File: config.mk
export PLATFORM = ihp-sg13g2
export DESIGN_NAME = prime_seq_ctrl
export DESIGN_NICKNAME = d
export VERILOG_FILES = /design/src/rtl/prime_seq_ctrl.sv
export SDC_FILE = /design/constraint.sdc
export NUM_CORES = 1
export LEC_CHECK = 0
export BUFFER_PORTS_ARGS = -buffer_cell sg13g2_buf_2
export CORE_AREA = 18 18 151 154
export DETAILED_ROUTE_END_ITERATION = 10
export DIE_AREA = 0 0 169 172
export SLEW_MARGIN = 15
export SYNTH_ARGS = -nofsm -noshare
export SYNTH_HDL_FRONTEND = slang
export SYNTH_SLANG_ARGS = --single-unit
File: constraint.sdc
create_clock -name clk -period 2.75 [get_ports clk]
set_input_delay 0.1375 -clock clk [delete_from_list [all_inputs] [get_ports clk]]
set_output_delay 0.1375 -clock clk [all_outputs]
set_load 0.02 [all_outputs]
File: src/rtl/prime_seq_ctrl.sv
// Nth-prime sequencer: owns candidate/divisor counters, issues trial divisions.
// Optional ODD_SKIP_EN: after 2, only odd candidates and odd divisors are tried.
module prime_seq_ctrl #(
    parameter int WIDTH = 8,
    parameter int N_W   = 4
) (
    input  logic             clk,
    input  logic             rst,
    input  logic             start_i,
    input  logic [N_W-1:0]   n_i,
    output logic             mod_req_o,
    output logic [WIDTH-1:0] mod_dividend_o,
    output logic [WIDTH-1:0] mod_divisor_o,
    input  logic             mod_ack_i,
    input  logic [WIDTH-1:0] mod_rem_i,
    output logic             busy_o,
    output logic             done_o,
    output logic             err_o,
    output logic [WIDTH-1:0] prime_o
);

    typedef enum logic [2:0] {
        S_IDLE,
        S_INIT,
        S_CHECK,
        S_REQ,
        S_EVAL,
        S_NEXT,
        S_DONE
    } state_t;

    localparam logic [WIDTH-1:0] C_MAX = '1;

`ifdef ODD_SKIP_EN
    localparam logic [WIDTH-1:0] D_START = WIDTH'(3);
    localparam logic [WIDTH-1:0] D_STEP  = WIDTH'(2);
    localparam logic [WIDTH-1:0] C_LAST  = C_MAX - WIDTH'(1);
`else
    localparam logic [WIDTH-1:0] D_START = WIDTH'(2);
    localparam logic [WIDTH-1:0] D_STEP  = WIDTH'(1);
    localparam logic [WIDTH-1:0] C_LAST  = C_MAX;
`endif

    state_t             r_state;
    logic [N_W-1:0]     r_n;
    logic [N_W-1:0]     r_cnt;
    logic [WIDTH-1:0]   r_cand;
    logic [WIDTH-1:0]   r_d;
    logic [WIDTH-1:0]   r_rem;
    logic               r_is_prime;
    logic               r_req;
    logic               r_busy;
    logic               r_done;
    logic               r_err;
    logic [WIDTH-1:0]   r_prime;

    logic [2*WIDTH-1:0] w_d_ext;
    logic [2*WIDTH-1:0] w_cand_ext;
    logic [2*WIDTH-1:0] w_sq;
    logic               w_sq_gt;
    logic [N_W-1:0]     w_cnt_inc;
    logic [WIDTH-1:0]   w_cand_nxt;

    // Full-width square keeps the d*d > cand test free of overflow
    assign w_d_ext    = {{WIDTH{1'b0}}, r_d};
    assign w_cand_ext = {{WIDTH{1'b0}}, r_cand};
    assign w_sq       = w_d_ext * w_d_ext;
    assign w_sq_gt    = (w_sq > w_cand_ext);
    assign w_cnt_inc  = r_cnt + N_W'(1);

`ifdef ODD_SKIP_EN
    assign w_cand_nxt = (r_cand == WIDTH'(2)) ? WIDTH'(3)
                                              : r_cand + WIDTH'(2);
`else
    assign w_cand_nxt = r_cand + WIDTH'(1);
`endif

    always_ff @(posedge clk or posedge rst) begin
        if (rst) begin
            r_state    <= S_IDLE;
            r_n        <= '0;
            r_cnt      <= '0;
            r_cand     <= '0;
            r_d        <= '0;
            r_rem      <= '0;
            r_is_prime <= 1'b0;
            r_req      <= 1'b0;
            r_busy     <= 1'b0;
            r_done     <= 1'b0;
            r_err      <= 1'b0;
            r_prime    <= '0;
        end else begin
            r_done <= 1'b0;
            unique case (r_state)
                S_IDLE: begin
                    if (start_i) begin
                        r_n     <= n_i;
                        r_prime <= '0;
                        if (n_i == '0) begin
                            r_err   <= 1'b1;
                            r_done  <= 1'b1;
                            r_state <= S_DONE;
                        end else begin
                            r_err   <= 1'b0;
                            r_busy  <= 1'b1;
                            r_state <= S_INIT;
                        end
                    end
                end
                S_INIT: begin
                    r_cand  <= WIDTH'(2);
                    r_cnt   <= '0;
                    r_d     <= D_START;
                    r_state <= S_CHECK;
                end
                S_CHECK: begin
                    if (w_sq_gt) begin
                        if (w_cnt_inc == r_n) begin
                            r_prime <= r_cand;
                            r_busy  <= 1'b0;
                            r_done  <= 1'b1;
                            r_state <= S_DONE;
                        end else begin
                            r_is_prime <= 1'b1;
                            r_state    <= S_NEXT;
                        end
                    end else begin
                        r_req   <= 1'b1;
                        r_state <= S_REQ;
                    end
                end
                S_REQ: begin
                    if (mod_ack_i) begin
                        r_rem   <= mod_rem_i;
                        r_req   <= 1'b0;
                        r_state <= S_EVAL;
                    end
                end
                S_EVAL: begin
                    if (r_rem == '0) begin
                        r_is_prime <= 1'b0;
                        r_state    <= S_NEXT;
                    end else begin
                        r_d     <= r_d + D_STEP;
                        r_state <= S_CHECK;
                    end
                end
                S_NEXT: begin
                    if (r_is_prime) begin
                        r_cnt <= w_cnt_inc;
                    end
                    if (r_cand >= C_LAST) begin
                        r_err   <= 1'b1;
                        r_prime <= '0;
                        r_busy  <= 1'b0;
                        r_done  <= 1'b1;
                        r_state <= S_DONE;
                    end else begin
                        r_cand  <= w_cand_nxt;
                        r_d     <= D_START;
                        r_state <= S_CHECK;
                    end
                end
                S_DONE: begin
                    r_state <= S_IDLE;
                end
                default: begin
                    r_state <= S_IDLE;
                end
            endcase
        end
    end

    assign mod_req_o      = r_req;
    assign mod_dividend_o = r_cand;
    assign mod_divisor_o  = r_d;
    assign busy_o         = r_busy;
    assign done_o         = r_done;
    assign err_o          = r_err;
    assign prime_o        = r_prime;

endmodule

==> results of run 1 <==
## repair_timing
| item | 4_1_cts | 5_1_grt |
|---|---|---|
| setup endpoints to repair | 0 | 15 |
| setup buffers | 0 | 9 |
| endpoints found under the hold margin | 0 | 0 |
| gates resized for setup | 0 | 16 |
## metal layers
layer | vias to the layer above | global-route usage
Metal1 | 2283 | -
Metal2 | 2081 | 0.213
Metal3 | 184 | 0.112
Metal4 | 0 | 0.000482
Metal5 | - | 0
## power by group through the flow
| stage | registers [W] | clock network (W) | logic, W |
|---|---|---|---|
| floorplan | 0.00132 | 0 | 0.000753 |
| global placement | 0.00135 | 0 | 0.000898 |
| detailed placement | 0.00135 | 0 | 0.000915 |
| CTS | 0.00134 | 0.000276 | 0.000921 |
| global route | 0.00136 | 0.000297 | 0.00103 |
| finish | 0.00134 | 0.000267 | 0.000931 |
## cells by family (layout without fill, tap and decap cells)
family | after synthesis | count (layout) | synth area share
AND/OR/NAND/NOR | 245 | 245 | 0.283
AO/OA/AOI/OAI | 166 | 166 | 0.219
buffers and inverters | 89 | 167 | 0.0893
flip-flops | 48 | 48 | 0.304
XOR/XNOR | 26 | 26 | 0.0487
multiplexers | 24 | 24 | 0.0562
## stage by stage
| step | power (W) | TNS [ns] | setup WS (ns) | std cells | utilization |
|---|---|---|---|---|---|
| 2_1_floorplan | 0.00207 | 0 | 0.569 | 598 | - |
| 3_3_place_gp | 0.00224 | 0 | 0.118 | 658 | 0.465 |
| 3_5_place_dp | 0.00227 | 0 | 0.0165 | 658 | 0.465 |
| 4_1_cts | 0.00254 | 0 | 0.00160 | 667 | 0.473 |
| 5_1_grt | 0.00269 | -0.00399 | -0.00279 | 676 | 0.480 |
| 6_report | 0.00254 | 0 | 0.223 | 676 | 0.480 |
## path summary, 6_finish.rpt
check                            startpoint           endpoint  slack, ns  depth (start not counted)
setup / recovery           mod_divisor_o[2]         prime_o[5]       0.22                         16
hold / removal                 mod_rem_i[6]           r_rem[6]        0.1                          2
setup reg to reg           mod_divisor_o[2]         prime_o[5]       0.22                         16
hold reg to reg                  prime_o[3]         prime_o[3]       0.30                          2
max in group asynchronous               rst   mod_divisor_o[6]       1.97                          4
min in group asynchronous               rst  mod_dividend_o[1]       0.26                          2
## layout by cell type (no fill, tap or decap), types with 3 or more instances in the layout
cell,instances
nor3_1,24
inv_1,38
nand3b_1,11
buf_1,66
a22oi_1,26
and4_1,4
dfrbpq_1,44
a221oi_1,15
nor2b_1,13
o21ai_1,75
nand2_1,56
and3_1,5
nand2b_1,14
xnor2_1,18
mux2_1,24
nor4_2,3
buf_4,11
or3_1,6
a21oi_2,3
a21oi_1,31
and2_1,21
buf_2,51
xor2_1,8
nand4_1,5
a21o_1,16
nand2_2,3
or2_1,6
dfrbpq_2,4
nor2_1,43
nor4_1,6
nand3_1,22
## synth_stat cells, types with 16 or more instances
cell,instances
a21o_1,16
xnor2_1,18
and2_1,22
dfrbpq_1,48
a22oi_1,26
nand3_1,22
nand2_1,57
nor2_1,43
buf_1,34
inv_1,38
nor3_1,25
o21ai_1,75
a21oi_1,33
mux2_1,24
## sequential cells by signal, summed over array words and instances (netlist names), 3 cells and up
name / count
r_state: 3
mod_divisor_o: 8
r_n: 4
prime_o: 8
r_rem: 8
r_cnt: 4
mod_dividend_o: 8
## layout make-up
class / count / area, sq um / share of cell area
Clock buffer: 9 / 131 / 0.0155
Timing Repair Buffer: 119 / 971 / 0.115
Sequential cell: 48 / 2360 / 0.280
Multi-Input combinational cell: 461 / 4750 / 0.564
Inverter: 39 / 214 / 0.0254
## worst max-delay path: cells and delay by family (launching register included)
kind	cells	cell delay, ns
muxes	1	0.14
and+or+nand+nor	5	0.64
AOI/OAI and AO/OA	6	0.81
DFF	1	0.24
buffers and inverters	4	0.57
==> results.cfg, run 1 <==
[run_status]
status = complete, no violations

[grt]
grt_pass1_wl_mm = 26.8
grt_pass1_vias = 4370
track_usage = 0.0782
antenna_found_initial = 0
grt_max_degree = 9
grt_overflow = 0

[die]
core_sq_mm = 0.0175
rows = 35
ios = 44
die_area_sq_mm = 0.0291
die_width_microns = 169
tap_cells = 0
die_y_microns = 172
start_util = 0.442

[synthesis]
synth.top_cell.area_share = 0.304
ys_ff_latch = 48
syn-cell-area_sq_mm = 0.00774
synth_nets = 614
yosys_warnings = 1
synth.area.top_cells = dfrbpq_1, o21ai_1, mux2_1
avgSynthCellArea_sq_um = 12.9
ys_seq_area_frac = 0.304
syn_inst = 598
synth_flop_cell = dfrbpq_1
yosysTopAreaCell = dfrbpq_1
ys_types = 33

[drt]
vias = 4548
drc = 0
route.metal3.wl_mm = 6.81
postRouteAntennaNets = 0
drt-metal2-wl_mm = 9.13
routed_wl_mm = 16.8
dr.pass1.iters = 4
topRoutingLayerUsed = Metal4
drt_iter0_markers = 278
avgRoutedWirePerCell_microns = 24.9
viasPerCell = 6.73
metal4WireLength_microns = 897

[placement]
globalplace.congestion = 0.505
port_buffers = 43
hpwl_mm = 13.4
placed_area_sq_mm = 0.00816

[timing]
final.setup_skew_ns = 0.00631
slew_headroom = 0.812
finalCritPeriodShare = 0.919
slew_viol_final = 0
finalHoldViolCount = 0
worst_pin_slew_ns = 0.472
whs_ns = 0.0985
finalCriticalPeriod_ns = 2.53
drv_fanout = 0
fmax_mhz = 396
setup_viol = 0

[power]
p_leak_nw = 593
p_int_w = 0.00173
combPwrFrac = 0.366
clkPwrFrac = 0.105
swShare = 0.319
p_per_area_mw_per_mm2 = 302
peakVddDrop_uv = 7940
switchingPower_w = 0.000811
pwr-share-seq = 0.528

[critical_path]
critPathArrivalTime_ns = 2.62
crit_slowest_cell = dfrbpq_2
required_ns = 2.84
crit_path_max_fanout = 8
cpPeakStageDelay_ns = 0.24
critPathKind = register to register
endpoint_kind = register
cp_cell_sequence = buf_1, buf_1, nand2_1, a21o_1, nor3_1, mux2_1, or3_1, nand2_1, or2_1, a21o_1, a21o_1, a221oi_1, buf_2, a21oi_2, buf_2, o21ai_1
start_kind = register
critical_path.most_common_cell = a21o_1

[clocking]
cts_max_level = 3
cts-root-buf = buf_4
clk_pin_slew_worst_paths_ns = 0.05
cts_sinks = 48
clk_path_buf_depth = 2
cts_tree = done
clock_latency_ns = 0.22
numCtsBuffers = 9
hold_buffers = 0

[flow_run]
maxCapViolCount = 0

[layout]
fillCellCount = 1109
nNetsFinal = 694
n_antenna_cell = 0
syn2layout_area_growth_pct = 8.74
fin_area_sq_mm = 0.00842
drive_gt1_frac = 0.117

[worst_hold_path]
hp-class = input pin to register
(Power assumes the default switching activity.)
==> run 2: changes to the inputs <==
--- a/config.mk
+++ b/config.mk
@@ -6,9 +6,9 @@
 export NUM_CORES = 1
 export LEC_CHECK = 0
 export BUFFER_PORTS_ARGS = -buffer_cell sg13g2_buf_2
-export CORE_AREA = 18 18 151 154
+export CORE_AREA = 22 22 155 158
 export DETAILED_ROUTE_END_ITERATION = 10
-export DIE_AREA = 0 0 169 172
+export DIE_AREA = 0 0 177 180
 export SLEW_MARGIN = 15
 export SYNTH_ARGS = -nofsm -noshare
 export SYNTH_HDL_FRONTEND = slang
==> run 2 against run 1 <==
  * Non-clock buffer count increased by 1
  * Worst hold slack got worse by 0.0013 ns
  * Core utilization decreased by 0.083 points
  * Combinational power increased by 4.0%
  * Clock skew increased by 0.0011 ns
  * Sequential power about the same
  * Via count increased by 1.2%
  * Critical path depth unchanged
  * Final cell count increased by 0.15%
  * Worst setup slack got worse by 0.070 ns
  * First-iteration DRC count decreased by 24%
  * Clock power about the same
  * Critical path type unchanged
==> results.cfg, run 2 (synthesis results as in run 1) <==
[layout]
final_common_cell = o21ai_1
final_cell_mix = o21ai_1, buf_1, nand2_1
syn2layout_area_growth_pct = 8.55
fin_cells = 677
nNetsFinal = 695
fillCellCount = 1104
drive_gt1_frac = 0.0990
n_antenna_cell = 0
fin_area_sq_mm = 0.00841

[worst_hold_path]
hp-class = input pin to register

[grt]
grt_pass1_vias = 4426
antenna_found_initial = 0
gr-usage-metal3 = 0.104
use_metal4 = 0.00167
track_usage = 0.0722
use_metal2 = 0.193
grt_max_degree = 9
grt.busiest_layer = Metal2
grt_pass1_wl_mm = 27.6
grt_overflow = 0

[drt]
routed_wl_mm = 17.0
vias = 4604
viasPerCell = 6.80
dr.pass1.iters = 4
avgRoutedWirePerCell_microns = 25.2
drc = 0
drt_iter0_markers = 211
postRouteAntennaNets = 0

[critical_path]
endpoint_kind = register
critPathArrivalTime_ns = 2.70
cpPeakStageDelay_ns = 0.32
required_ns = 2.85
crit_slowest_cell = a221oi_1
start_kind = register
critical_path.most_common_cell = o21ai_1
cp_cell_sequence = buf_8, buf_1, nand2_1, o21ai_1, nor2_1, a221oi_1, o21ai_1, a221oi_1, o21ai_1, a21oi_1, o21ai_1, a221oi_1, buf_2, a21oi_2, buf_1, o21ai_1
critPathKind = register to register
crit_path_max_fanout = 8

[clocking]
clk_path_buf_depth = 2
numCtsBuffers = 9
hold_buffers = 0
cts-root-buf = buf_4
cts_sinks = 48
cts_max_level = 3
clock_latency_ns = 0.23
cts_tree = done
clk_pin_slew_worst_paths_ns = 0.05

[power]
finalPower_w = 0.00258
p_leak_nw = 595
peakVddDrop_uv = 4110
p_per_area_mw_per_mm2 = 306

[timing]
fmax_mhz = 385
worst_pin_slew_ns = 0.501
whs_ns = 0.0972
finalCriticalPeriod_ns = 2.60
setup_viol = 0
drv_fanout = 0
finalHoldViolCount = 0
finalCritPeriodShare = 0.944
final.setup_skew_ns = 0.00745
slew_viol_final = 0
fin_ws_ns = 0.153
slew_headroom = 0.800

[die]
die_width_microns = 177
core_sq_mm = 0.0175
die_area_sq_mm = 0.0319
die_y_microns = 180
start_util = 0.442
ios = 44
rows = 35
tap_cells = 0

[placement]
placed_area_sq_mm = 0.00822
globalplace.congestion = 0.515
port_buffers = 43
dp_cells = 663
hpwl_mm = 13.7
place_ws_ns = 0.0562

[flow_run]
maxCapViolCount = 0

[run_status]
status = complete, no violations
## run 2: changes by cell type in the layout (fill, tap and decap cells not counted), moves of 3 or more
cell / previous run / this run
buf_1: 66 / 70
dfrbpq_2: 4 / 0
dfrbpq_1: 44 / 48
buf_2: 51 / 48
## run 2: final timing paths
path,slack [ns],from,cells after the start,endpoint
max,0.15,mod_divisor_o[0],16,prime_o[0]
min,0.1,mod_rem_i[2],2,r_rem[2]
max reg2reg,0.15,mod_divisor_o[0],16,prime_o[0]
min reg2reg,0.30,prime_o[5],2,prime_o[5]
max in group asynchronous,1.85,rst,5,prime_o[1]
min in group asynchronous,0.20,rst,2,err_o
## run 2: layout make-up
type,instances,area (sq um),area share
Multi-Input combinational cell,461,4720,0.561
Sequential cell,48,2350,0.280
Timing Repair Buffer,120,991,0.118
Inverter,39,214,0.0255
Clock buffer,9,131,0.0155
## run 2: timing repair
item                                    CTS  global route
endpoints found under the setup margin    0            15
resized for setup                         0             3
setup buffers                             0             5
## run 2: layer usage
metal | routed length (microns) | part of all wire
Metal3 | 6830 | 0.40
Metal2 | 9250 | 0.54
Metal5 | 36 | 0.0021
Metal4 | 932 | 0.055
## run 2: report_power, final
group          switching, W  internal [W]  total (W)
logic              0.000550      0.000418   0.000968
registers          0.000127       0.00121    0.00134
clock network      0.000148      0.000120   0.000269
total              0.000825       0.00175    0.00258
## run 2: per-stage QoR
step / setup TNS [ns] / utilization
after floorplan: 0 / -
after global placement: 0 / 0.469
after detailed placement: 0 / 0.469
after CTS: 0 / 0.476
after global routing: -0.0462 / 0.480
final: 0 / 0.480
## run 2: worst max-delay path: cells and delay by family, from the launching register on
kind            cells  cell delay [ns]
flops               1             0.25
simple gates        2             0.22
buf+inv             4             0.49
compound gates     10             1.48
==> run 3: changes to the inputs <==
==> constraint.sdc (replaced) <==
create_clock -name clk -period 2.75 [get_ports clk]
set_input_delay 0.55 -clock clk [delete_from_list [all_inputs] [get_ports clk]]
set_output_delay 0.55 -clock clk [all_outputs]
set_load 0.02 [all_outputs]
==> run 3 against run 2 <==
  * Non-clock buffer count up 6
  * Clock power about the same
  * Routed wire length about the same
  * Critical path type unchanged
  * Die area unchanged
  * First-iteration DRC count up 1.9%
  * Clock-buffer cell count unchanged
  * Sequential share of layout area down 0.12 points
  * Highest routed layer is now Metal4
  * Combinational power up 0.6%
  * Clock skew down 0.0011 ns
  * Total power up 0.23%
  * Critical endpoint is now done_o
  * Largest cell class unchanged
  * Worst setup slack better by 0.030 ns
==> results.cfg, run 3 (synthesis results as in run 1) <==
[run_status]
status = complete, no violations

[timing]
setup_viol = 0
final.setup_skew_ns = 0.00635
finalCriticalPeriod_ns = 2.57
slew_viol_final = 0
fin_ws_ns = 0.184
finalHoldViolCount = 0
fmax_mhz = 390
worst_pin_slew_ns = 0.471
drv_fanout = 0
slew_headroom = 0.812
finalCritPeriodShare = 0.933

[power]
pwr-share-seq = 0.519
clkPwrFrac = 0.103
combPwrFrac = 0.377
swShare = 0.320
finalPower_w = 0.00258
p_leak_nw = 593
peakVddDrop_uv = 4440
p_int_w = 0.00176
switchingPower_w = 0.000825
p_per_area_mw_per_mm2 = 306

[drt]
vias = 4591
drt_iter0_markers = 215
dr.pass1.iters = 4
viasPerCell = 6.72
avgRoutedWirePerCell_microns = 25.0
routed_wl_mm = 17.1
postRouteAntennaNets = 0
drc = 0

[critical_path]
crit_path_end = done_o
r2r_end = done_o
required_ns = 2.85
r2r_start = mod_divisor_o[0]
reg2regPathDepth = 18
r2r_slack_ns = 0.18
critPathKind = register to register
crit_path_max_fanout = 8
critPathArrivalTime_ns = 2.67
endpoint_kind = register
start_kind = register
startpoint = mod_divisor_o[0]

[clocking]
cts_sinks = 48
clock_latency_ns = 0.23
cts-root-buf = buf_4
numCtsBuffers = 9
cts_tree = done
clk_pin_slew_worst_paths_ns = 0.05
cts_max_level = 3
clk_path_buf_depth = 2

[layout]
n_antenna_cell = 0
final_cell_mix = o21ai_1, buf_1, nand2_1
syn2layout_area_growth_pct = 9.11
fillCellCount = 1105
regArea_sq_mm = 0.00235
nNetsFinal = 701
final_core_util = 0.482
multi_input_area_sq_mm = 0.00472
drive_gt1_frac = 0.101

[die]
start_util = 0.442
die_y_microns = 180
die_width_microns = 177
core_sq_mm = 0.0175
die_area_sq_mm = 0.0319
rows = 35
tap_cells = 0
ios = 44

[grt]
track_usage = 0.0722
antenna_found_initial = 0
grt_pass1_wl_mm = 27.6
grt_pass1_vias = 4412
grt_overflow = 0
grt_max_degree = 9

[placement]
port_buffers = 43
place_ws_ns = 0.0975
globalplace.congestion = 0.515
hpwl_mm = 13.8

[flow_run]
maxCapViolCount = 0

[worst_hold_path]
whs_path_depth = 2
hp-class = register to register
## run 3: changes by cell type in the layout (fill, tap and decap cells not counted)
cell / change
buf_1: +5
buf_2: +1
dfrbpq_1: -1
dfrbpq_2: +1
nor3_1: -1
nor3_2: +1
nor4_1: +1
nor4_2: -1
## run 3: power groups by stage
stage | sequential, W | combinational [W] | clock, W
2_1_floorplan | 0.00132 | 0.000753 | 0
3_3_place_gp | 0.00135 | 0.000936 | 0
3_5_place_dp | 0.00135 | 0.000955 | 0
4_1_cts | 0.00134 | 0.000956 | 0.000277
5_1_grt | 0.00136 | 0.00108 | 0.000299
6_report | 0.00134 | 0.000974 | 0.000267
## run 3: timing repair
item / in CTS / in global routing
setup buffers: 0 / 11
setup endpoints to repair: 0 / 15
hold buffers: 0 / 0
gates resized for setup: 0 / 4
## run 3: worst min-delay path by stage
stage                     from         end  slack (ns)
floorplan             r_rem[3]    r_rem[3]        0.30
global placement         err_o       err_o        0.29
detailed placement  prime_o[7]  prime_o[7]        0.29
CTS                 prime_o[7]  prime_o[7]        0.31
global route        prime_o[1]  prime_o[1]        0.31
finish              prime_o[7]  prime_o[7]        0.30
## run 3: through the flow
stage | cell area (sq um) | hold WS [ns] | cells | TNS (ns)
3_3_place_gp | 8220 | 0.287 | 663 | 0
4_1_cts | 8350 | 0.305 | 672 | 0
6_report | 8450 | 0.299 | 683 | 0
2_1_floorplan | 7740 | 0.299 | 598 | 0
5_1_grt | 8450 | 0.313 | 683 | -0.0407
3_5_place_dp | 8220 | 0.291 | 663 | 0
## run 3: final cells by class
| type | instances | area share |
|---|---|---|
| repair buffers | 126 | 0.123 |
| multi-input cells | 461 | 0.558 |
| clock buffers | 9 | 0.0155 |
| inverters | 39 | 0.0253 |
| flip-flops and latches | 48 | 0.279 |
## run 3: critical path: stages, from the launching register on
cell and delay [ns]:
dfrbpq_1 0.24, buf_8 0.11, buf_1 0.08, nand2_1 0.10, o21ai_1 0.23, nor2_1 0.13
a221oi_1 0.18, buf_2 0.13, o21ai_1 0.07, a221oi_1 0.26, or3_1 0.15, a21oi_1 0.07
o21ai_1 0.11, a221oi_1 0.06, buf_2 0.11, buf_1 0.07, buf_1 0.10, nand2b_1 0.14
o21ai_1 0.11
## run 3: layer usage
layer	GRT usage	vias to the layer above	part of all wire	wire (microns)
Metal1	-	2297	-	-
Metal2	0.194	2102	0.54	9180
Metal3	0.104	192	0.40	6900
Metal4	0.000974	0	0.057	977
Metal5	0	-	0	0
